File: src/rtl/ps2_keyboard_rx_pkg.sv
// PS/2 keyboard receiver shared definitions.
// Prefix codes, frame geometry, frame FSM state encoding.
package ps2_pkg;

  localparam logic [7:0] PS2_EXT_PREFIX   = 8'hE0;
  localparam logic [7:0] PS2_BREAK_PREFIX = 8'hF0;

  localparam int PS2_DATA_BITS   = 8;
  localparam int PS2_FRAME_SHIFT = 10;

  localparam logic [1:0] ST_IDLE  = 2'd0;
  localparam logic [1:0] ST_RECV  = 2'd1;
  localparam logic [1:0] ST_CHECK = 2'd2;

  typedef enum logic [1:0] {
    IDLE  = ST_IDLE,
    RECV  = ST_RECV,
    CHECK = ST_CHECK
  } frame_state_t;

  function automatic logic odd_parity_ok(input logic [8:0] v);
    return ^v;
  endfunction

endpackage

File: src/rtl/ps2_keyboard_rx_if.sv
// Receiver output bundle: bytes, frame errors, key events.
// master = receiver side (drives), slave = consumer side.
interface ps2_keyboard_rx_if #(
  parameter int ERR_W = 8
);

  logic [7:0]       byte_data;
  logic             byte_valid;
  logic             frame_error;
  logic [ERR_W-1:0] err_count;
  logic [7:0]       key_code;
  logic             key_extended;
  logic             key_release;
  logic             key_valid;

  modport master (
    output byte_data, byte_valid, frame_error, err_count,
    output key_code, key_extended, key_release, key_valid
  );

  modport slave (
    input byte_data, byte_valid, frame_error, err_count,
    input key_code, key_extended, key_release, key_valid
  );

endinterface

File: src/rtl/ps2_frame_rx.sv
// PS/2 frame deserialiser: sync, fall detect, frame FSM, timeout.
// Ports: Clock, Resetn, ps2_clk/ps2_dat in; byte_data/byte_valid/frame_error out.
module ps2_frame_rx
  import ps2_pkg::*;
#(
  parameter int TIMEOUT_CYCLES = 8192
) (
  input  logic       Clock,
  input  logic       Resetn,
  input  logic       ps2_clk,
  input  logic       ps2_dat,
  output logic [7:0] byte_data,
  output logic       byte_valid,
  output logic       frame_error
);

  localparam int TW = $clog2(TIMEOUT_CYCLES);
  // Compared before the increment, so the pulse lands as the
  // counter reaches TIMEOUT_CYCLES-1.
  localparam logic [TW-1:0] TO_LAST = TW'(TIMEOUT_CYCLES - 2);

  logic clk_meta, clk_sync, clk_prev;
  logic dat_meta, dat_sync;
  logic fall;

  frame_state_t state, state_n;
  logic [PS2_FRAME_SHIFT-1:0] sr, sr_n;
  logic [3:0] bit_cnt, bit_cnt_n;
  logic [TW-1:0] to_cnt;
  logic [7:0] data_n;
  logic valid_n, err_n;

  assign fall = clk_prev & ~clk_sync;

  always_ff @(posedge Clock) begin
    if (!Resetn) begin
      clk_meta <= 1'b1;
      clk_sync <= 1'b1;
      clk_prev <= 1'b1;
      dat_meta <= 1'b1;
      dat_sync <= 1'b1;
    end else begin
      clk_meta <= ps2_clk;
      clk_sync <= clk_meta;
      clk_prev <= clk_sync;
      dat_meta <= ps2_dat;
      dat_sync <= dat_meta;
    end
  end

  always_ff @(posedge Clock) begin
    if (!Resetn)
      to_cnt <= '0;
    else if (fall || state != RECV)
      to_cnt <= '0;
    else
      to_cnt <= to_cnt + 1'b1;
  end

  always_ff @(posedge Clock) begin
    if (!Resetn) begin
      state       <= IDLE;
      sr          <= '0;
      bit_cnt     <= '0;
      byte_data   <= '0;
      byte_valid  <= 1'b0;
      frame_error <= 1'b0;
    end else begin
      state       <= state_n;
      sr          <= sr_n;
      bit_cnt     <= bit_cnt_n;
      byte_data   <= data_n;
      byte_valid  <= valid_n;
      frame_error <= err_n;
    end
  end

  always_comb begin
    state_n   = state;
    sr_n      = sr;
    bit_cnt_n = bit_cnt;
    data_n    = byte_data;
    valid_n   = 1'b0;
    err_n     = 1'b0;
    unique case (state)
      IDLE: begin
        // A fall with data high is line noise, not a start bit.
        if (fall && !dat_sync) begin
          state_n   = RECV;
          bit_cnt_n = '0;
        end
      end
      RECV: begin
        if (fall) begin
          sr_n      = {dat_sync, sr[PS2_FRAME_SHIFT-1:1]};
          bit_cnt_n = bit_cnt + 4'd1;
          if (bit_cnt == 4'd9)
            state_n = CHECK;
        end else if (to_cnt == TO_LAST) begin
          err_n   = 1'b1;
          state_n = IDLE;
        end
      end
      CHECK: begin
        // Any fall here is ignored.
        state_n = IDLE;
        if (odd_parity_ok(sr[8:0]) && sr[9]) begin
          valid_n = 1'b1;
          data_n  = sr[PS2_DATA_BITS-1:0];
        end else begin
          err_n = 1'b1;
        end
      end
      default: state_n = IDLE;
    endcase
  end

endmodule

File: src/rtl/ps2_keyboard_rx.sv
// PS/2 keyboard receiver: frames, error count, E0/F0 key decoder.
// Ports: Clock, Resetn, ps2_clk, ps2_dat; rx (master) output bundle.
module ps2_keyboard_rx
  import ps2_pkg::*;
#(
  parameter int TIMEOUT_CYCLES = 8192,
  parameter int ERR_W          = 8
) (
  input  logic Clock,
  input  logic Resetn,
  input  logic ps2_clk,
  input  logic ps2_dat,
  ps2_keyboard_rx_if.master rx
);

  logic [7:0]       byte_data;
  logic             byte_valid;
  logic             frame_error;
  logic [ERR_W-1:0] err_count;
  logic [7:0]       key_code;
  logic             key_extended;
  logic             key_release;
  logic             key_valid;
  logic             ext_flag;
  logic             rel_flag;

  ps2_frame_rx #(
    .TIMEOUT_CYCLES(TIMEOUT_CYCLES)
  ) u_frame (
    .Clock       (Clock),
    .Resetn      (Resetn),
    .ps2_clk     (ps2_clk),
    .ps2_dat     (ps2_dat),
    .byte_data   (byte_data),
    .byte_valid  (byte_valid),
    .frame_error (frame_error)
  );

  always_ff @(posedge Clock) begin
    if (!Resetn)
      err_count <= '0;
    else if (frame_error && !(&err_count))
      err_count <= err_count + 1'b1;
  end

  always_ff @(posedge Clock) begin
    if (!Resetn) begin
      key_code     <= '0;
      key_extended <= 1'b0;
      key_release  <= 1'b0;
      key_valid    <= 1'b0;
      ext_flag     <= 1'b0;
      rel_flag     <= 1'b0;
    end else begin
      key_valid <= 1'b0;
      if (frame_error) begin
        ext_flag <= 1'b0;
        rel_flag <= 1'b0;
      end else if (byte_valid) begin
        unique case (1'b1)
          (byte_data == PS2_EXT_PREFIX):   ext_flag <= 1'b1;
          (byte_data == PS2_BREAK_PREFIX): rel_flag <= 1'b1;
          default: begin
            key_valid    <= 1'b1;
            key_code     <= byte_data;
            key_extended <= ext_flag;
            key_release  <= rel_flag;
            ext_flag     <= 1'b0;
            rel_flag     <= 1'b0;
          end
        endcase
      end
    end
  end

  assign rx.byte_data    = byte_data;
  assign rx.byte_valid   = byte_valid;
  assign rx.frame_error  = frame_error;
  assign rx.err_count    = err_count;
  assign rx.key_code     = key_code;
  assign rx.key_extended = key_extended;
  assign rx.key_release  = key_release;
  assign rx.key_valid    = key_valid;

endmodule

File: src/flat_wrapper.sv
// flat-port wrapper written by rule: the top's interface ports become plain ports
module ps2_keyboard_rx_flat import ps2_pkg::*;
#(
  parameter int TIMEOUT_CYCLES = 8192,
  parameter int ERR_W          = 8
)
  (Clock, Resetn, ps2_clk, ps2_dat, rx_byte_data, rx_byte_valid, rx_frame_error, rx_err_count, rx_key_code, rx_key_extended, rx_key_release, rx_key_valid);
  ps2_keyboard_rx_if #(.ERR_W(ERR_W)) rx_i ();
  input  logic Clock;
  input  logic Resetn;
  input  logic ps2_clk;
  input  logic ps2_dat;
  output wire logic [$bits(rx_i.byte_data)-1:0] rx_byte_data;
  output wire logic [$bits(rx_i.byte_valid)-1:0] rx_byte_valid;
  output wire logic [$bits(rx_i.frame_error)-1:0] rx_frame_error;
  output wire logic [$bits(rx_i.err_count)-1:0] rx_err_count;
  output wire logic [$bits(rx_i.key_code)-1:0] rx_key_code;
  output wire logic [$bits(rx_i.key_extended)-1:0] rx_key_extended;
  output wire logic [$bits(rx_i.key_release)-1:0] rx_key_release;
  output wire logic [$bits(rx_i.key_valid)-1:0] rx_key_valid;
  assign rx_byte_data = rx_i.byte_data;
  assign rx_byte_valid = rx_i.byte_valid;
  assign rx_frame_error = rx_i.frame_error;
  assign rx_err_count = rx_i.err_count;
  assign rx_key_code = rx_i.key_code;
  assign rx_key_extended = rx_i.key_extended;
  assign rx_key_release = rx_i.key_release;
  assign rx_key_valid = rx_i.key_valid;
  ps2_keyboard_rx #(.TIMEOUT_CYCLES(TIMEOUT_CYCLES), .ERR_W(ERR_W)) u_core (.Clock(Clock), .Resetn(Resetn), .ps2_clk(ps2_clk), .ps2_dat(ps2_dat), .rx(rx_i));
endmodule
File: config.mk
export PLATFORM = asap7
export DESIGN_NAME = ps2_keyboard_rx_flat
export DESIGN_NICKNAME = d
export VERILOG_FILES = /design/src/rtl/ps2_keyboard_rx_pkg.sv /design/src/rtl/ps2_keyboard_rx_if.sv /design/src/rtl/ps2_frame_rx.sv /design/src/rtl/ps2_keyboard_rx.sv /design/src/flat_wrapper.sv
export SDC_FILE = /design/constraint.sdc
export NUM_CORES = 1
export LEC_CHECK = 0
export ABC_AREA = 1
export ABC_CLOCK_PERIOD_IN_PS = 356
export BUFFER_PORTS_ARGS = -buffer_cell BUFx2_ASAP7_75t_R
export CELL_PAD_IN_SITES_DETAIL_PLACEMENT = 1
export CELL_PAD_IN_SITES_GLOBAL_PLACEMENT = 2
export CORE_AREA = 1 1 12.1 12.3
export CORNER = BC
export DETAILED_ROUTE_END_ITERATION = 8
export DIE_AREA = 0 0 13.1 13.3
export HOLD_SLACK_MARGIN = 3.0
export MAX_ROUTING_LAYER = M5
export PLACE_DENSITY = 0.85
export SLEW_MARGIN = 10
export SYNTH_ARGS = -nofsm -noshare
export SYNTH_HDL_FRONTEND = slang
export SYNTH_HIERARCHICAL = 1
export SYNTH_MINIMUM_KEEP_SIZE = 0
export SYNTH_SLANG_ARGS = --single-unit
File: constraint.sdc
# times in ps, capacitances in fF
create_clock -name Clock -period 356 [get_ports Clock]
set_clock_uncertainty 15 [all_clocks]
set_input_delay 35.6 -clock Clock [delete_from_list [all_inputs] [get_ports Clock]]
set_output_delay 35.6 -clock Clock [all_outputs]
set_load 0.5 [all_outputs]
File: asap7_excerpts/config.mk
# Excerpt of asap7/config.mk
# The design's config.mk overrides what is set with ?=.
export DONT_USE_CELLS          = *x1p*_ASAP7* *xp*_ASAP7*
export DONT_USE_CELLS          += SDF* ICG*
export MIN_ROUTING_LAYER       ?= M2
export MIN_CLK_ROUTING_LAYER   ?= M4
export MAX_ROUTING_LAYER       ?= M7
File: asap7_excerpts/tech.lef
# Excerpt of asap7/lef/asap7_tech_1x_201209.lef
LAYER M1
  TYPE ROUTING ;
  DIRECTION VERTICAL ;
  PITCH 0.036 ;
  WIDTH 0.018 ;
END M1
LAYER M2
  TYPE ROUTING ;
  DIRECTION HORIZONTAL ;
  WIDTH 0.018 ;
  PITCH 0.045 0.036 ;
END M2
LAYER M3
  TYPE ROUTING ;
  DIRECTION VERTICAL ;
  PITCH 0.036 ;
  WIDTH 0.018 ;
END M3
LAYER M4
  TYPE ROUTING ;
  DIRECTION HORIZONTAL ;
  PITCH 0.048 ;
  WIDTH 0.024 ;
END M4
LAYER M5
  TYPE ROUTING ;
  DIRECTION VERTICAL ;
  PITCH 0.048 ;
  WIDTH 0.024 ;
END M5
LAYER M6
  TYPE ROUTING ;
  DIRECTION HORIZONTAL ;
  PITCH 0.064 ;
  WIDTH 0.032 ;
END M6
LAYER M7
  TYPE ROUTING ;
  DIRECTION VERTICAL ;
  PITCH 0.064 ;
  WIDTH 0.032 ;
  TYPE ROUTING ;
  DIRECTION VERTICAL ;
END M7
# Excerpt of asap7/lef/asap7sc7p5t_28_R_1x_220121a.lef
SITE asap7sc7p5t
  CLASS CORE ;
  SIZE 0.054 BY 0.270 ;
END asap7sc7p5t
File: asap7_excerpts/setRC.tcl
# Excerpt of asap7/setRC.tcl
# Resistance in kohm and capacitance in fF, per um of wire. Final timing uses extracted values instead.
set_layer_rc -layer M2 -resistance 4.62311E-02 -capacitance 1.84542E-01
set_layer_rc -layer M3 -resistance 3.63251E-02 -capacitance 1.53955E-01
set_layer_rc -layer M4 -resistance 2.03083E-02 -capacitance 1.89434E-01
set_layer_rc -layer M5 -resistance 1.93005E-02 -capacitance 1.71593E-01
set_layer_rc -layer M6 -resistance 1.18619E-02 -capacitance 1.76146E-01
set_layer_rc -layer M7 -resistance 1.25311E-02 -capacitance 1.47030E-01
set_wire_rc -signal -resistance 3.23151E-02 -capacitance 1.73323E-01
set_wire_rc -clock -resistance 5.13971E-02 -capacitance 1.44549E-01
File: asap7_excerpts/cells.lib
/* Excerpt of the cell library that the flow read, with its values unchanged. Cells: for some kinds
   of gate, the type with the most total area after synthesis of run 1. It also covers part of the
   worst setup path after synthesis of run 1. Some of that path's arcs have their delay table, in
   full. Where several tables fit an arc's edges, the slowest sets its delay; tables that set no
   delay on this path are left out. All files have the units and conditions of the first. Other
   cells, attributes and tables are omitted. */
/* asap7/lib/NLDM/asap7sc7p5t_INVBUF_RVT_FF_nldm_220122.lib.gz */
library (asap7sc7p5t_INVBUF_RVT_FF_nldm_211120) {
  delay_model : table_lookup;
  capacitive_load_unit (1,ff);
  leakage_power_unit : "1pW";
  time_unit : "1ps";
  voltage_unit : "1V";
  nom_temperature : 0;
  nom_voltage : 0.77;
  operating_conditions (PVT_0P77V_0C) {
    process : 1;
    temperature : 0;
    voltage : 0.77;
  }
  cell (INVx1_ASAP7_75t_R) {
    area : 0.04374;
    leakage_power () {
      value : 32.6162;
    }
    pin (Y) {
      direction : output;
      function : "!A";
    }
    pin (A) {
      direction : input;
      capacitance : 0.683716;
      rise_capacitance : 0.683678;
      fall_capacitance : 0.683716;
    }
  }
}
/* asap7/lib/NLDM/asap7sc7p5t_OA_RVT_FF_nldm_211120.lib.gz */
library (asap7sc7p5t_OA_RVT_FF_nldm_211120) {
  lu_table_template (delay_template_7x7_x1) {
    variable_1 : input_net_transition;
    variable_2 : total_output_net_capacitance;
  }
  cell (OAI21x1_ASAP7_75t_R) {
    area : 0.11664;
    leakage_power () {
      value : 91.5746;
    }
    pin (Y) {
      direction : output;
      function : "(!A1 * !A2) + (!B)";
      timing () {
        related_pin : "A1";
        timing_sense : negative_unate;
        timing_type : combinational;
        cell_rise (delay_template_7x7_x1) {
          index_1 ("5, 10, 20, 40, 80, 160, 320");
          index_2 ("0.72, 1.44, 2.88, 5.76, 11.52, 23.04, 46.08");
          values ( \
            "7.6241, 9.54004, 13.247, 20.5936, 35.1885, 64.3767, 122.719", \
            "9.12952, 11.0154, 14.7337, 22.0504, 36.7651, 65.9289, 124.215", \
            "11.6419, 13.9745, 17.9575, 25.3339, 39.8842, 68.9281, 127.262", \
            "15.0582, 18.0923, 23.2044, 31.831, 46.4458, 75.3441, 133.735", \
            "19.9028, 23.8258, 30.5066, 41.588, 58.9753, 88.3953, 146.111", \
            "27.3357, 32.2726, 40.6349, 55.1452, 78.124, 113.971, 172.629", \
            "39.0794, 45.3435, 56.0742, 74.0835, 104.022, 150.002, 223.298" \
          );
        }
      }
    }
    pin (A1) {
      direction : input;
      capacitance : 1.23921;
      rise_capacitance : 1.23921;
      fall_capacitance : 1.22492;
    }
    pin (A2) {
      direction : input;
      capacitance : 1.07892;
      rise_capacitance : 1.07761;
      fall_capacitance : 1.07892;
    }
    pin (B) {
      direction : input;
      capacitance : 1.37889;
      rise_capacitance : 1.37827;
      fall_capacitance : 1.37889;
    }
  }
}
/* asap7/lib/NLDM/asap7sc7p5t_SIMPLE_RVT_FF_nldm_211120.lib.gz */
library (asap7sc7p5t_SIMPLE_RVT_FF_nldm_250407) {
  lu_table_template (delay_template_7x7) {
    variable_1 : input_net_transition;
    variable_2 : total_output_net_capacitance;
  }
  cell (NOR2x1_ASAP7_75t_R) {
    area : 0.08748;
    cell_leakage_power : 45.8729;
    leakage_power () {
      value : 45.8729;
    }
    pin (Y) {
      direction : output;
      function : "(!A * !B)";
    }
    pin (A) {
      direction : input;
      capacitance : 1.08944;
      rise_capacitance : 1.05275;
      fall_capacitance : 1.08944;
    }
    pin (B) {
      direction : input;
      capacitance : 1.10419;
      rise_capacitance : 1.10419;
      fall_capacitance : 1.10223;
    }
  }
  cell (XNOR2x2_ASAP7_75t_R) {
    area : 0.16038;
    pin (Y) {
      direction : output;
      function : "(A * B) + (!A * !B)";
      timing () {
        related_pin : "B";
        timing_sense : negative_unate;
        timing_type : combinational;
        when : "!A";
        cell_fall (delay_template_7x7) {
          index_1 ("5, 10, 20, 40, 80, 160, 320");
          index_2 ("1.44, 2.88, 5.76, 11.52, 23.04, 46.08, 92.16");
          values ( \
            "24.56, 27.1547, 31.4057, 38.8004, 52.5193, 79.3931, 132.907", \
            "25.7601, 28.3497, 32.6001, 39.9901, 53.7281, 80.5736, 134.113", \
            "27.6704, 30.2613, 34.5213, 41.9206, 55.6373, 82.525, 136.033", \
            "30.3133, 32.8804, 37.1038, 44.4967, 58.2212, 85.0833, 138.608", \
            "34.0129, 36.5606, 40.8017, 48.1692, 61.8567, 88.7215, 142.259", \
            "38.8308, 41.4018, 45.6585, 53.0398, 66.7461, 93.5975, 147.034", \
            "44.7823, 47.3656, 51.6344, 59.0338, 72.7726, 99.6366, 153.142" \
          );
        }
      }
    }
    pin (A) {
      direction : input;
      capacitance : 1.08224;
      rise_capacitance : 1.07583;
      fall_capacitance : 1.08224;
    }
    pin (B) {
      direction : input;
      capacitance : 1.01434;
      rise_capacitance : 1.01434;
      fall_capacitance : 0.918217;
    }
  }
}
/* asap7/lib/NLDM/asap7sc7p5t_SEQ_RVT_FF_nldm_220123.lib */
library (asap7sc7p5t_SEQ_RVT_FF_nldm_220123) {
  cell (DFFHQNx1_ASAP7_75t_R) {
    area : 0.2916;
    leakage_power () {
      value : 150.698;
    }
    pin (QN) {
      direction : output;
      function : "IQN";
    }
    pin (CLK) {
      direction : input;
      capacitance : 0.52201;
      rise_capacitance : 0.517449;
      fall_capacitance : 0.52201;
    }
    pin (D) {
      direction : input;
      capacitance : 0.62135;
      rise_capacitance : 0.62135;
      fall_capacitance : 0.619256;
    }
    ff (IQN,IQNN) {
      clocked_on : "CLK";
      next_state : "!D";
    }
  }
}
Cells and area after synthesis of run 1, for the excerpt's cell types
Instances and area
  DFFHQNx1: number 65, total area 18.954 um2
  OAI21x1: number 29, total area 3.383 um2
  INVx1: number 74, total area 3.237 um2
  NOR2x1: number 37, total area 3.237 um2
  XNOR2x2: number 2, total area 0.321 um2
  other types (26): number 194, total area 20.791 um2
  total: number 401, total area 49.922 um2

Worst setup path after synthesis of run 1, arc by arc
No wires, ideal clock.
Start of the path
  kind: reg-to-reg
  clock arrival at the launching flip-flop: 0.0 ps
Arc by arc
  DFFHQNx1: timing arc CLK to QN, transitions rise to rise, input transition 0.0 ps, load capacitance 6.12 fF, arc delay 51.1 ps, arrival at the output 51.1 ps
  XNOR2x2: timing arc B to Y, transitions rise to fall, input transition 44.0 ps, load capacitance 3.26 fF, arc delay 33.8 ps, arrival at the output 84.9 ps
  NAND2x1: timing arc B to Y, transitions fall to rise, input transition 13.7 ps, load capacitance 2.51 fF, arc delay 14.1 ps, arrival at the output 98.9 ps
  AOI21x1: timing arc A2 to Y, transitions rise to fall, input transition 22.0 ps, load capacitance 1.22 fF, arc delay 9.7 ps, arrival at the output 108.7 ps
  OAI21x1: timing arc A1 to Y, transitions fall to rise, input transition 13.7 ps, load capacitance 1.22 fF, arc delay 11.5 ps, arrival at the output 120.2 ps
  AOI21x1: timing arc A1 to Y, transitions rise to fall, input transition 14.6 ps, load capacitance 1.33 fF, arc delay 10.1 ps, arrival at the output 130.3 ps
  BUFx6f: timing arc A to Y, transitions fall to fall, input transition 12.5 ps, load capacitance 13.12 fF, arc delay 19.2 ps, arrival at the output 149.4 ps
  NOR2x1: timing arc B to Y, transitions fall to rise, input transition 14.6 ps, load capacitance 0.61 fF, arc delay 7.8 ps, arrival at the output 157.2 ps
  OA21x2: timing arc A1 to Y, transitions rise to rise, input transition 10.6 ps, load capacitance 0.62 fF, arc delay 16.0 ps, arrival at the output 173.2 ps
At the end point
  arrival: 173.2 ps
  required time: 326.0 ps
  path slack: 152.8 ps

==> out/qor.csv, run 1 <==
metric,value,unit
status,"finished, final reports clean",
crit_chain,INVx1 > NOR2x1 > AND2x2 > INVx1 > AND2x2 > NOR2x1 > AO21x1 > AND3x1,
die_w,13.1,um
period_share,0.672,
grt_pass1_wl,1.41,mm
synth.distinct_cells,31,
rrSetupSlack,117,ps
async_flop_share,0,
grt_pass1_vias,3127,
clk_pin_slew_worst_paths,18,ps
min_period,239,ps
relSlewSlack,0.612,
wl_per_cell,1.58,um
critPathBufInv,2,
post_dp_cell_area,53.2,um^2
path_delay_family,simple AND/OR/NAND/NOR gates,
hpwl,642,um
yosys.area_share.adder,0,
drt-pass1-iter-count,2,
holdBufCountCts,5,
critPathCaptureType,register,
placementRows,41,
fin_setup_tns,0,ps
routabilityCongestion,0.567,
critPathMaxStageDelay,46,ps
min-delay-start,Resetn,
die_h,13.3,um
clkSinkCount,65,
clock_latency,46,ps
drv_cap,0,
tightest_slew,124,ps
synth_common_cells,"74 x INVx1, 65 x DFFHQNx1, 37 x NOR2x1",
setup_viol,0,
worstRegToRegCells,8,
io_buffers,32,
worstPathRequired,379,ps
grt_max_degree,24,
ir_worst_vdd,0.00380,V
syn_area,49.9,um^2
ys_top_cells_by_area,"DFFHQNx1 38%, OAI21x1 6.8%, INVx1 6.5%",
r2r-end,u_core/u_frame/bit_cnt[2]$_SDFFE_PN0P_,
yosys.area_share.simple,0.279,
hold_end,u_core/u_frame/clk_prev$_SDFF_PN1_,
cts_max_level,3,
cts_buffers,9,
min_path_cells,3,
crit_path_max_fanout,14,
cts_tree,done,
power_density,10100,nW/um^2
initial_core_util,0.407,
p_leak,0.0356,uW
overflow,0,
pin_count,33,
synth_compound_area_frac,0.202,
yosysTopAreaCellShare,0.380,
ys.warnings.count,34,
vias,3118,
drc,0,
drt_wl_total,824,um
cts_resized,0,
clock-root-buffer,BUFx4,
holdWs,10.6,ps
synth_seq_cells,65,
nets,439,
synth_xor_area_frac,0.0394,
synthCells,401,
ys_seq_area_frac,0.380,
clock.fmax,4.18,GHz
clockBufferDepth,2,
synth_most_common_cell,INVx1,
slowest_stage,DFFHQNx1,
hold_class,input pin to register,
antenna_cells,0,
rsz0062_at_grt,false,
syn_to_final_growth,11.9,%
final_area,55.9,um^2
fin_ws,117,ps
start_kind,register,
viasPerCell,5.97,
drive_gt1_frac,0.293,
core,123,um^2
drt_iter0_markers,85,
worst-setup-path-type,register to register,
pre_cts_ws,115,ps
hold_violations,0,
groute.usage.overall,0.0806,
synth_top_area_cell,DFFHQNx1,
rr_startpoint,u_core/u_frame/state[1]$_SDFFE_PN0P_,
synthFlopType,DFFHQNx1,
syn_avg_cell_area,0.124,um^2
die_area,174,um^2
slew_violations,0,
cts_setup_buffers,0,
cp_data_arrival_time,262,ps
synth_comb_area_leader,simple AND/OR/NAND/NOR gates,
synth_fp_nets,405,
final_antenna_net_count,0,
## metal layers
| layer | track usage | wire (um) |
|---|---|---|
| M2 | 0.146 | 374 |
| M3 | 0.118 | 390 |
| M4 | 0.0175 | 36 |
| M5 | 0.0219 | 22 |
| M6 | - | 0 |
| M7 | - | 0 |
## power breakdown
part / leakage [uW] / internal (uW) / switching [uW]
sequential: 0.0106 / 275 / 0.849
combinational: 0.0230 / 5.83 / 10.7
clock: 0.00205 / 160 / 111
total: 0.0356 / 441 / 123
## metrics by stage
stage / total power (uW) / cells / util
2_1_floorplan: 300 / 401 / -
3_3_place_gp: 301 / 501 / 0.434
3_5_place_dp: 302 / 501 / 0.434
4_1_cts: 567 / 522 / 0.456
5_1_grt: 575 / 522 / 0.456
6_report: 564 / 522 / 0.456
## worst min-delay path, cell delays in order
cell	delay (ps)
BUFx2	10
BUFx2	29
NAND2x1	9
## worst max-delay path by stage
stage	from	end	cells past startpoint
6_report	u_core/u_frame/state[1]$_SDFFE_PN0P_	u_core/u_frame/bit_cnt[2]$_SDFFE_PN0P_	8
5_1_grt	u_core/u_frame/state[1]$_SDFFE_PN0P_	u_core/u_frame/bit_cnt[2]$_SDFFE_PN0P_	8
4_1_cts	u_core/u_frame/state[1]$_SDFFE_PN0P_	u_core/u_frame/bit_cnt[2]$_SDFFE_PN0P_	8
3_5_place_dp	u_core/u_frame/state[1]$_SDFFE_PN0P_	u_core/u_frame/bit_cnt[2]$_SDFFE_PN0P_	8
3_3_place_gp	u_core/u_frame/state[1]$_SDFFE_PN0P_	u_core/u_frame/bit_cnt[2]$_SDFFE_PN0P_	8
2_1_floorplan	u_core/u_frame/sr[1]$_SDFFE_PN0P_	u_core/u_frame/frame_error$_SDFF_PN0_	8
## layout by cell type, fill, tap and decap left out, types with 9 or more instances in the layout
| master | n |
|---|---|
| AND2x2 | 19 |
| AND3x1 | 16 |
| AO21x1 | 11 |
| AOI21x1 | 22 |
| BUFx2 | 37 |
| BUFx4 | 9 |
| DFFHQNx1 | 65 |
| INVx1 | 74 |
| NAND2x1 | 31 |
| NAND3x1 | 13 |
| NOR2x1 | 37 |
| OA21x2 | 30 |
| OAI21x1 | 29 |
## logic make-up (layout without fill, tap and decap cells)
family,count (synthesis),after routing
XOR/XNOR,12,12
AND/OR/NAND/NOR,139,139
flip-flops,65,65
buffers and inverters,92,131
AO/OA/AOI/OAI,93,93
## area by class of cell
cell class                      instances  area [um^2]
Inverter                               77         3.44
Tap cell                               82         2.39
Sequential cell                        65         19.0
Timing Repair Buffer                   38         2.78
Clock buffer                           12         2.03
Multi-Input combinational cell        244         26.0
Fill cell                             804         66.7
Clock inverter                          4        0.321
## sequential cells by signal, indices dropped and copies added (netlist names), 2 cells and up
signal,cells
u_core/u_frame/byte_data,8
u_core/u_frame/state,2
u_core/rx.key_code,8
u_core/u_frame/bit_cnt,4
u_core/rx.err_count,8
u_core/u_frame/to_cnt,13
u_core/u_frame/sr,10
(Power assumes the default switching activity.)
==> run 2, diff against run 1 <==
--- a/config.mk
+++ b/config.mk
@@ -6,17 +6,17 @@
 export NUM_CORES = 1
 export LEC_CHECK = 0
 export ABC_AREA = 1
-export ABC_CLOCK_PERIOD_IN_PS = 356
+export ABC_CLOCK_PERIOD_IN_PS = 216
 export BUFFER_PORTS_ARGS = -buffer_cell BUFx2_ASAP7_75t_R
 export CELL_PAD_IN_SITES_DETAIL_PLACEMENT = 1
 export CELL_PAD_IN_SITES_GLOBAL_PLACEMENT = 2
-export CORE_AREA = 1 1 12.1 12.3
+export CORE_AREA = 1 1 13.1 13.3
 export CORNER = BC
 export DETAILED_ROUTE_END_ITERATION = 8
-export DIE_AREA = 0 0 13.1 13.3
+export DIE_AREA = 0 0 14.1 14.3
 export HOLD_SLACK_MARGIN = 3.0
 export MAX_ROUTING_LAYER = M5
-export PLACE_DENSITY = 0.85
+export PLACE_DENSITY = 0.77
 export SLEW_MARGIN = 10
 export SYNTH_ARGS = -nofsm -noshare
 export SYNTH_HDL_FRONTEND = slang
==> constraint.sdc (replaced) <==
# times in ps, capacitances in fF
create_clock -name Clock -period 216 [get_ports Clock]
set_clock_uncertainty 15 [all_clocks]
set_input_delay 21.6 -clock Clock [delete_from_list [all_inputs] [get_ports Clock]]
set_output_delay 21.6 -clock Clock [all_outputs]
set_load 0.5 [all_outputs]
==> run 2 against run 1 <==
Compared with the run above: global-route usage is 0.95 points lower; hold slack worse by 2.2 ps; critical path depth stayed put; die area is 16% higher.
==> out/qor.csv, run 2 (synthesized netlist as in run 1, its figures left out) <==
metric,value,unit,change
status,"finished, final reports clean",,unchanged
cts_tree,done,,unchanged
drt_iter0_markers,46,,was 85
critPathMaxStageDelay,57,ps,was 46 ps
overflow,0,,unchanged
clock-root-buffer,BUFx4,,unchanged
die_w,14.1,um,was 13.1 um
syn_to_final_growth,15.9,%,was 11.9%
die_h,14.3,um,was 13.3 um
die_area,202,um^2,was 174 um^2
cts_resized,0,,unchanged
cts_setup_buffers,0,,unchanged
drt_wl_total,825,um,was 824 um
worst-setup-path-type,register to register,,unchanged
drt-pass1-iter-count,3,,was 2
grt_pass1_wl,1.43,mm,was 1.41 mm
fin_setup_tns,0,ps,unchanged
viasPerCell,5.69,,was 5.97
cts_buffers,9,,unchanged
holdBufCountCts,8,,was 5
slew_violations,0,,unchanged
clockBufferDepth,2,,unchanged
relSlewSlack,0.787,,was 0.612
pin_count,33,,unchanged
antenna_cells,0,,unchanged
hpwl,664,um,was 642 um
cts_max_level,3,,unchanged
crit_chain,XOR2x2 > NAND2x1 > AOI21x1 > OAI21x1 > AOI21x1 > BUFx6f > NAND3x1 > AOI21x1,,was INVx1 > NOR2x1 > AND2x2 > INVx1 > AND2x2 > NOR2x1 > AO21x1 > AND3x1
routabilityCongestion,0.554,,was 0.567
final_cell_mix,"74 x INVx1, 65 x DFFHQNx1, 40 x BUFx2, 37 x NOR2x1, 31 x NAND2x1",,"was 74 x INVx1, 65 x DFFHQNx1, 37 x BUFx2, 37 x NOR2x1, 31 x NAND2x1"
drc,0,,unchanged
clock.fmax,4.78,GHz,was 4.18 GHz
layout_commonest_cell,INVx1,,unchanged
critPathCaptureType,register,,unchanged
fin_ws,6.68,ps,was 117 ps
power_density,16300,nW/um^2,"was 10,100 nW/um^2"
nets,457,,was 439
core,146,um^2,was 123 um^2
initial_core_util,0.341,,was 0.407
hold_violations,0,,unchanged
period_share,0.969,,was 0.672
setup_viol,0,,unchanged
fill_cells,937,,was 804
pre_cts_ws,4.83,ps,was 115 ps
io_buffers,32,,unchanged
start_kind,register,,unchanged
vias,3116,,"was 3,118"
grt_max_degree,26,,was 24
final_antenna_net_count,0,,unchanged
ir_worst_vdd,0.00419,V,was 0.00380 V
hold_class,input pin to register,,unchanged
largest_reg_flops,13,,unchanged
drv_cap,0,,unchanged
clk_pin_slew_worst_paths,18,ps,about the same
grt_pass1_vias,3225,,"was 3,127"
path_common_cell,AOI21x1,,
reg.largest.list,"u_core/u_frame/to_cnt: 13 flops, u_core/u_frame/sr: 10 flops",,unchanged
worstPathRequired,238,ps,was 379 ps
clkSinkCount,65,,unchanged
tightest_slew,68.2,ps,was 124 ps
slowest_stage,DFFHQNx1,,unchanged
drive_gt1_frac,0.321,,was 0.293
groute.usage.overall,0.0710,,was 0.0806
cp_data_arrival_time,231,ps,was 262 ps
crit_path_max_fanout,7,,was 14
clock_latency,47,ps,was 46 ps
min_period,209,ps,was 239 ps
p_leak,0.0379,uW,was 0.0356 uW
placementRows,45,,was 41
regMostFlops,u_core/u_frame/to_cnt,,unchanged
wl_per_cell,1.51,um,was 1.58 um
rsz0062_at_grt,false,,unchanged
==> run 2: worst max-delay path: cells and delay by family (launching register included) <==
family / cells / cell delay (ps)
xor gates and xnor gates: 1 / 37
buffers and inverters: 1 / 20
and+or+nand+nor: 2 / 21
DFF: 1 / 57
AOI/OAI and AO/OA: 4 / 45
==> run 2: cell type report <==
cell class / instances / area (um^2) / share of cell area
repair buffers: 56 / 4.43 / 0.0766
clock inverters: 3 / 0.277 / 0.00479
multi-input cells: 244 / 26.0 / 0.449
clock buffers: 13 / 2.14 / 0.0371
well taps: 90 / 2.62 / 0.0454
flip-flops and latches: 65 / 19.0 / 0.328
inverters: 77 / 3.44 / 0.0595
==> run 2: worst paths after layout <==
kind	start	depth (start not counted)	end	slack [ps]
setup / recovery	u_core/u_frame/sr[1]$_SDFFE_PN0P_	8	u_core/u_frame/byte_data[5]$_SDFFE_PN0P_	7
hold / removal	Resetn	5	u_core/u_frame/bit_cnt[3]$_SDFFE_PN0P_	8
setup reg to reg	u_core/u_frame/sr[1]$_SDFFE_PN0P_	8	u_core/u_frame/byte_data[5]$_SDFFE_PN0P_	7
hold reg to reg	u_core/u_frame/clk_meta$_SDFF_PN1_	1	u_core/u_frame/clk_sync$_SDFF_PN1_	13
==> run 2: metrics by stage <==
stage | hold WS, ps | area, um^2 | utilization | std cells | power, uW
floorplan | 11.8 | 49.9 | - | 401 | 495
global placement | 15.6 | 54.8 | 0.375 | 524 | 498
detailed placement | 16.4 | 54.8 | 0.375 | 524 | 498
CTS | 6.28 | 57.8 | 0.395 | 548 | 951
global route | 6.30 | 57.8 | 0.395 | 548 | 965
finish | 8.36 | 57.8 | 0.395 | 548 | 941
==> run 2: where the power goes <==
part | switching, uW | internal (uW) | leakage [uW] | total, uW
combinational | 18.0 | 11.4 | 0.0252 | 29.4
clock | 183 | 274 | 0.00213 | 457
sequential | 1.34 | 453 | 0.0106 | 455
==> run 2: metal layers <==
| metal | track usage | up-vias | routed length, um |
|---|---|---|---|
| M2 | 0.120 | 1671 | 360 |
| M7 | - | - | 0 |
| M6 | - | 0 | 0 |
| M5 | 0.0212 | 0 | 22 |
| M1 | - | 1356 | - |
| M4 | 0.0190 | 26 | 37 |
| M3 | 0.106 | 63 | 404 |
==> run 3, diff against run 2 <==
--- a/config.mk
+++ b/config.mk
@@ -5,18 +5,18 @@
 export SDC_FILE = /design/constraint.sdc
 export NUM_CORES = 1
 export LEC_CHECK = 0
-export ABC_AREA = 1
+export ABC_AREA = 0
 export ABC_CLOCK_PERIOD_IN_PS = 216
 export BUFFER_PORTS_ARGS = -buffer_cell BUFx2_ASAP7_75t_R
 export CELL_PAD_IN_SITES_DETAIL_PLACEMENT = 1
 export CELL_PAD_IN_SITES_GLOBAL_PLACEMENT = 2
-export CORE_AREA = 1 1 13.1 13.3
+export CORE_AREA = 1 1 12.1 12.3
 export CORNER = BC
 export DETAILED_ROUTE_END_ITERATION = 8
-export DIE_AREA = 0 0 14.1 14.3
+export DIE_AREA = 0 0 13.1 13.3
 export HOLD_SLACK_MARGIN = 3.0
 export MAX_ROUTING_LAYER = M5
-export PLACE_DENSITY = 0.77
+export PLACE_DENSITY = 0.76
 export SLEW_MARGIN = 10
 export SYNTH_ARGS = -nofsm -noshare
 export SYNTH_HDL_FRONTEND = slang
==> run 3 against run 2 <==
Compared with the run above: maximum frequency rose by 0.59%; via count fell by 11%; final area fell by 12%; sequential share of layout area rose by 4.5 points; first-iteration DRC count rose by 70%; utilization rose by 1.9 points; register-to-register slack barely moved; combinational power fell by 35%; hold slack got worse by 0.86 ps; largest power group unchanged; non-clock buffer count rose by 6; cell count fell by 16%.
==> out/qor.csv, run 3 <==
metric,value,unit,change
status,"finished, final reports clean",,unchanged
synth_most_common_cell,DFFHQNx1,,was INVx1
synth_xor_area_frac,0.0474,,was 0.0394
io_buffers,32,,unchanged
pre_cts_ws,0.0387,ps,was 4.83 ps
viasPerCell,6.02,,was 5.69
cts_max_level,3,,unchanged
clkSinkCount,65,,unchanged
critPathMaxStageDelay,46,ps,was 57 ps
die_h,13.3,um,was 14.3 um
setup_viol,0,,unchanged
syn_avg_cell_area,0.136,um^2,was 0.124 um^2
yosys.area_share.simple,0.243,,was 0.279
period_share,0.963,,was 0.969
min_path_cells,5,,unchanged
start_kind,register,,unchanged
rsz0062_at_grt,false,,unchanged
min_period,208,ps,was 209 ps
synth_seq_cells,65,,unchanged
holdWs,7.50,ps,was 8.36 ps
clk_pin_slew_worst_paths,17,ps,was 18 ps
reg.largest.list,"u_core/u_frame/to_cnt: 13 flops, u_core/u_frame/sr: 10 flops",,unchanged
crit_chain,XNOR2x1 > XNOR2x1 > XNOR2x1 > XNOR2x1 > OR4x2 > AOI221x1,,was XOR2x2 > NAND2x1 > AOI21x1 > OAI21x1 > AOI21x1 > BUFx6f > NAND3x1 > AOI21x1
tightest_slew,58.0,ps,was 68.2 ps
yosysTopAreaCellShare,0.450,,was 0.380
regMostFlops,u_core/u_frame/to_cnt,,unchanged
drt_iter0_markers,78,,was 46
grt_pass1_wl,1.23,mm,was 1.43 mm
p_leak,0.0335,uW,was 0.0379 uW
nets,375,,was 457
synth_comb_area_leader,simple AND/OR/NAND/NOR gates,,unchanged
groute.usage.overall,0.0723,,was 0.0710
synthFlopType,DFFHQNx1,,unchanged
routabilityCongestion,0.519,,was 0.554
ys.warnings.count,34,,unchanged
synth_compound_area_frac,0.180,,was 0.202
worst-setup-path-type,register to register,,unchanged
synth_common_cells,"65 x DFFHQNx1, 50 x INVx1, 27 x AND3x1",,"was 74 x INVx1, 65 x DFFHQNx1, 37 x NOR2x1"
grt_max_degree,29,,was 26
layout_commonest_cell,DFFHQNx1,,was INVx1
drt-pass1-iter-count,4,,was 3
syn_to_final_growth,20.5,%,was 15.9%
fill_cells,760,,was 937
hold_class,input pin to register,,unchanged
worstRegToRegCells,6,,was 8
fin_ws,7.90,ps,was 6.68 ps
relSlewSlack,0.819,,was 0.787
core,123,um^2,was 146 um^2
overflow,0,,unchanged
largest_reg_flops,13,,unchanged
slew_violations,0,,unchanged
die_w,13.1,um,was 14.1 um
hold_violations,0,,unchanged
drc,0,,unchanged
pin_count,33,,unchanged
placementRows,41,,was 45
syn_area,42.2,um^2,was 49.9 um^2
cp_data_arrival_time,227,ps,was 231 ps
die_area,174,um^2,was 202 um^2
path_common_cell,XNOR2x1,,was AOI21x1
synth_fp_nets,315,,was 405
fin_setup_tns,0,ps,unchanged
ys_seq_area_frac,0.450,,was 0.380
drive_gt1_frac,0.351,,was 0.321
clock-root-buffer,BUFx4,,unchanged
crit_path_max_fanout,5,,was 7
clock_latency,48,ps,was 47 ps
antenna_cells,0,,unchanged
ir_worst_vdd,0.00803,V,was 0.00419 V
clockBufferDepth,2,,unchanged
final_antenna_net_count,0,,unchanged
cts_tree,done,,unchanged
drv_cap,0,,unchanged
grt_pass1_vias,2731,,"was 3,225"
synth_top_area_cell,DFFHQNx1,,unchanged
drt_wl_total,740,um,was 825 um
slowest_stage,DFFHQNx1,,unchanged
vias,2758,,"was 3,116"
critPathCaptureType,register,,unchanged
synthCells,311,,was 401
clock.fmax,4.81,GHz,was 4.78 GHz
hpwl,548,um,was 664 um
yosys.area_share.adder,0,,unchanged
synth.distinct_cells,31,,unchanged
initial_core_util,0.344,,was 0.341
async_flop_share,0,,unchanged
power_density,18700,nW/um^2,"was 16,300 nW/um^2"
final_cell_mix,"65 x DFFHQNx1, 50 x INVx1, 42 x BUFx2, 27 x AND3x1, 25 x NAND2x1",,"was 74 x INVx1, 65 x DFFHQNx1, 40 x BUFx2, 37 x NOR2x1, 31 x NAND2x1"
wl_per_cell,1.62,um,was 1.51 um
worstPathRequired,235,ps,was 238 ps
cts_setup_buffers,0,,unchanged
cts_buffers,9,,unchanged
ys_top_cells_by_area,"DFFHQNx1 45%, OA211x2 6.4%, AND3x1 5.6%",,"was DFFHQNx1 38%, OAI21x1 6.8%, INVx1 6.5%"
## run 3: changes by cell type in the layout (fill, tap and decap cells not counted), sizes merged, moves of 13 or more
cell,change
NAND3,-13
OAI21,-21
OA21,-24
AND2,-15
INV,-29
NOR2,-37
AOI21,-20
OA211,+22
OR3,+18
## run 3: layout make-up
type / count / area, um^2 / area share
Clock buffer: 15 / 2.45 / 0.0482
Clock inverter: 1 / 0.0729 / 0.00143
Sequential cell: 65 / 19.0 / 0.373
Tap cell: 82 / 2.39 / 0.0471
Multi-Input combinational cell: 183 / 19.9 / 0.392
Inverter: 50 / 2.19 / 0.0430
Timing Repair Buffer: 62 / 4.83 / 0.0950
## run 3: path summary, 6_finish.rpt
check | start | to | slack [ps]
worst min register to register | u_core/u_frame/clk_meta$_SDFF_PN1_ | u_core/u_frame/clk_sync$_SDFF_PN1_ | 16
worst max register to register | u_core/u_frame/sr[7]$_SDFFE_PN0P_ | u_core/u_frame/byte_data[4]$_SDFFE_PN0P_ | 8
worst max-delay path | u_core/u_frame/sr[7]$_SDFFE_PN0P_ | u_core/u_frame/byte_data[4]$_SDFFE_PN0P_ | 8
worst min-delay path | ps2_dat | u_core/u_frame/dat_meta$_SDFF_PN1_ | 8
## run 3: worst max-delay path: cells and delay by family, from the launching register on
kind                      cells  cell delay (ps)
AOI/OAI and AO/OA             1               14
xor gates and xnor gates      4               78
DFF                           1               46
and+or+nand+nor               1               41
## run 3: power breakdown
group / internal, uW / switching [uW] / leakage, uW
combinational: 8.14 / 10.8 / 0.0207
clock: 303 / 173 / 0.00223
sequential: 454 / 1.23 / 0.0106
## run 3: kinds of logic (layout without fill, tap and decap cells)
| group | count (synthesis) | count (layout) |
|---|---|---|
| AO/OA/AOI/OAI | 61 | 61 |
| XOR/XNOR | 12 | 12 |
| buffers and inverters | 64 | 128 |
| flip-flops | 65 | 65 |
| AND/OR/NAND/NOR | 109 | 110 |
## run 3: per-layer routing
| metal | vias up | track usage | part of all wire | wire length, um |
|---|---|---|---|---|
| M7 | - | - | 0 | 0 |
| M6 | 0 | - | 0 | 0 |
| M5 | 0 | 0.0275 | 0.031 | 23 |
| M4 | 18 | 0.0222 | 0.061 | 45 |
| M3 | 63 | 0.0975 | 0.44 | 327 |
| M2 | 1504 | 0.128 | 0.46 | 343 |
| M1 | 1173 | - | - | - |
## run 3: stage by stage
stage               utilization  power (uW)  cell area [um^2]  instances
finish                    0.415         950              50.8        458
global route              0.415         972              50.8        458
CTS                       0.413         955              50.6        456
detailed placement        0.388         487              47.5        432
global placement          0.388         487              47.5        432
floorplan                     -         483              42.2        311
## run 3: repair_timing
| item | 4_1_cts | 5_1_grt |
|---|---|---|
| hold endpoints to repair | 12 | 2 |
| pin swaps | 0 | 1 |
| setup endpoints to repair | 8 | 8 |
| gates cloned | 0 | 1 |
| hold buffers | 8 | 1 |
| resized for setup | 1 | 0 |
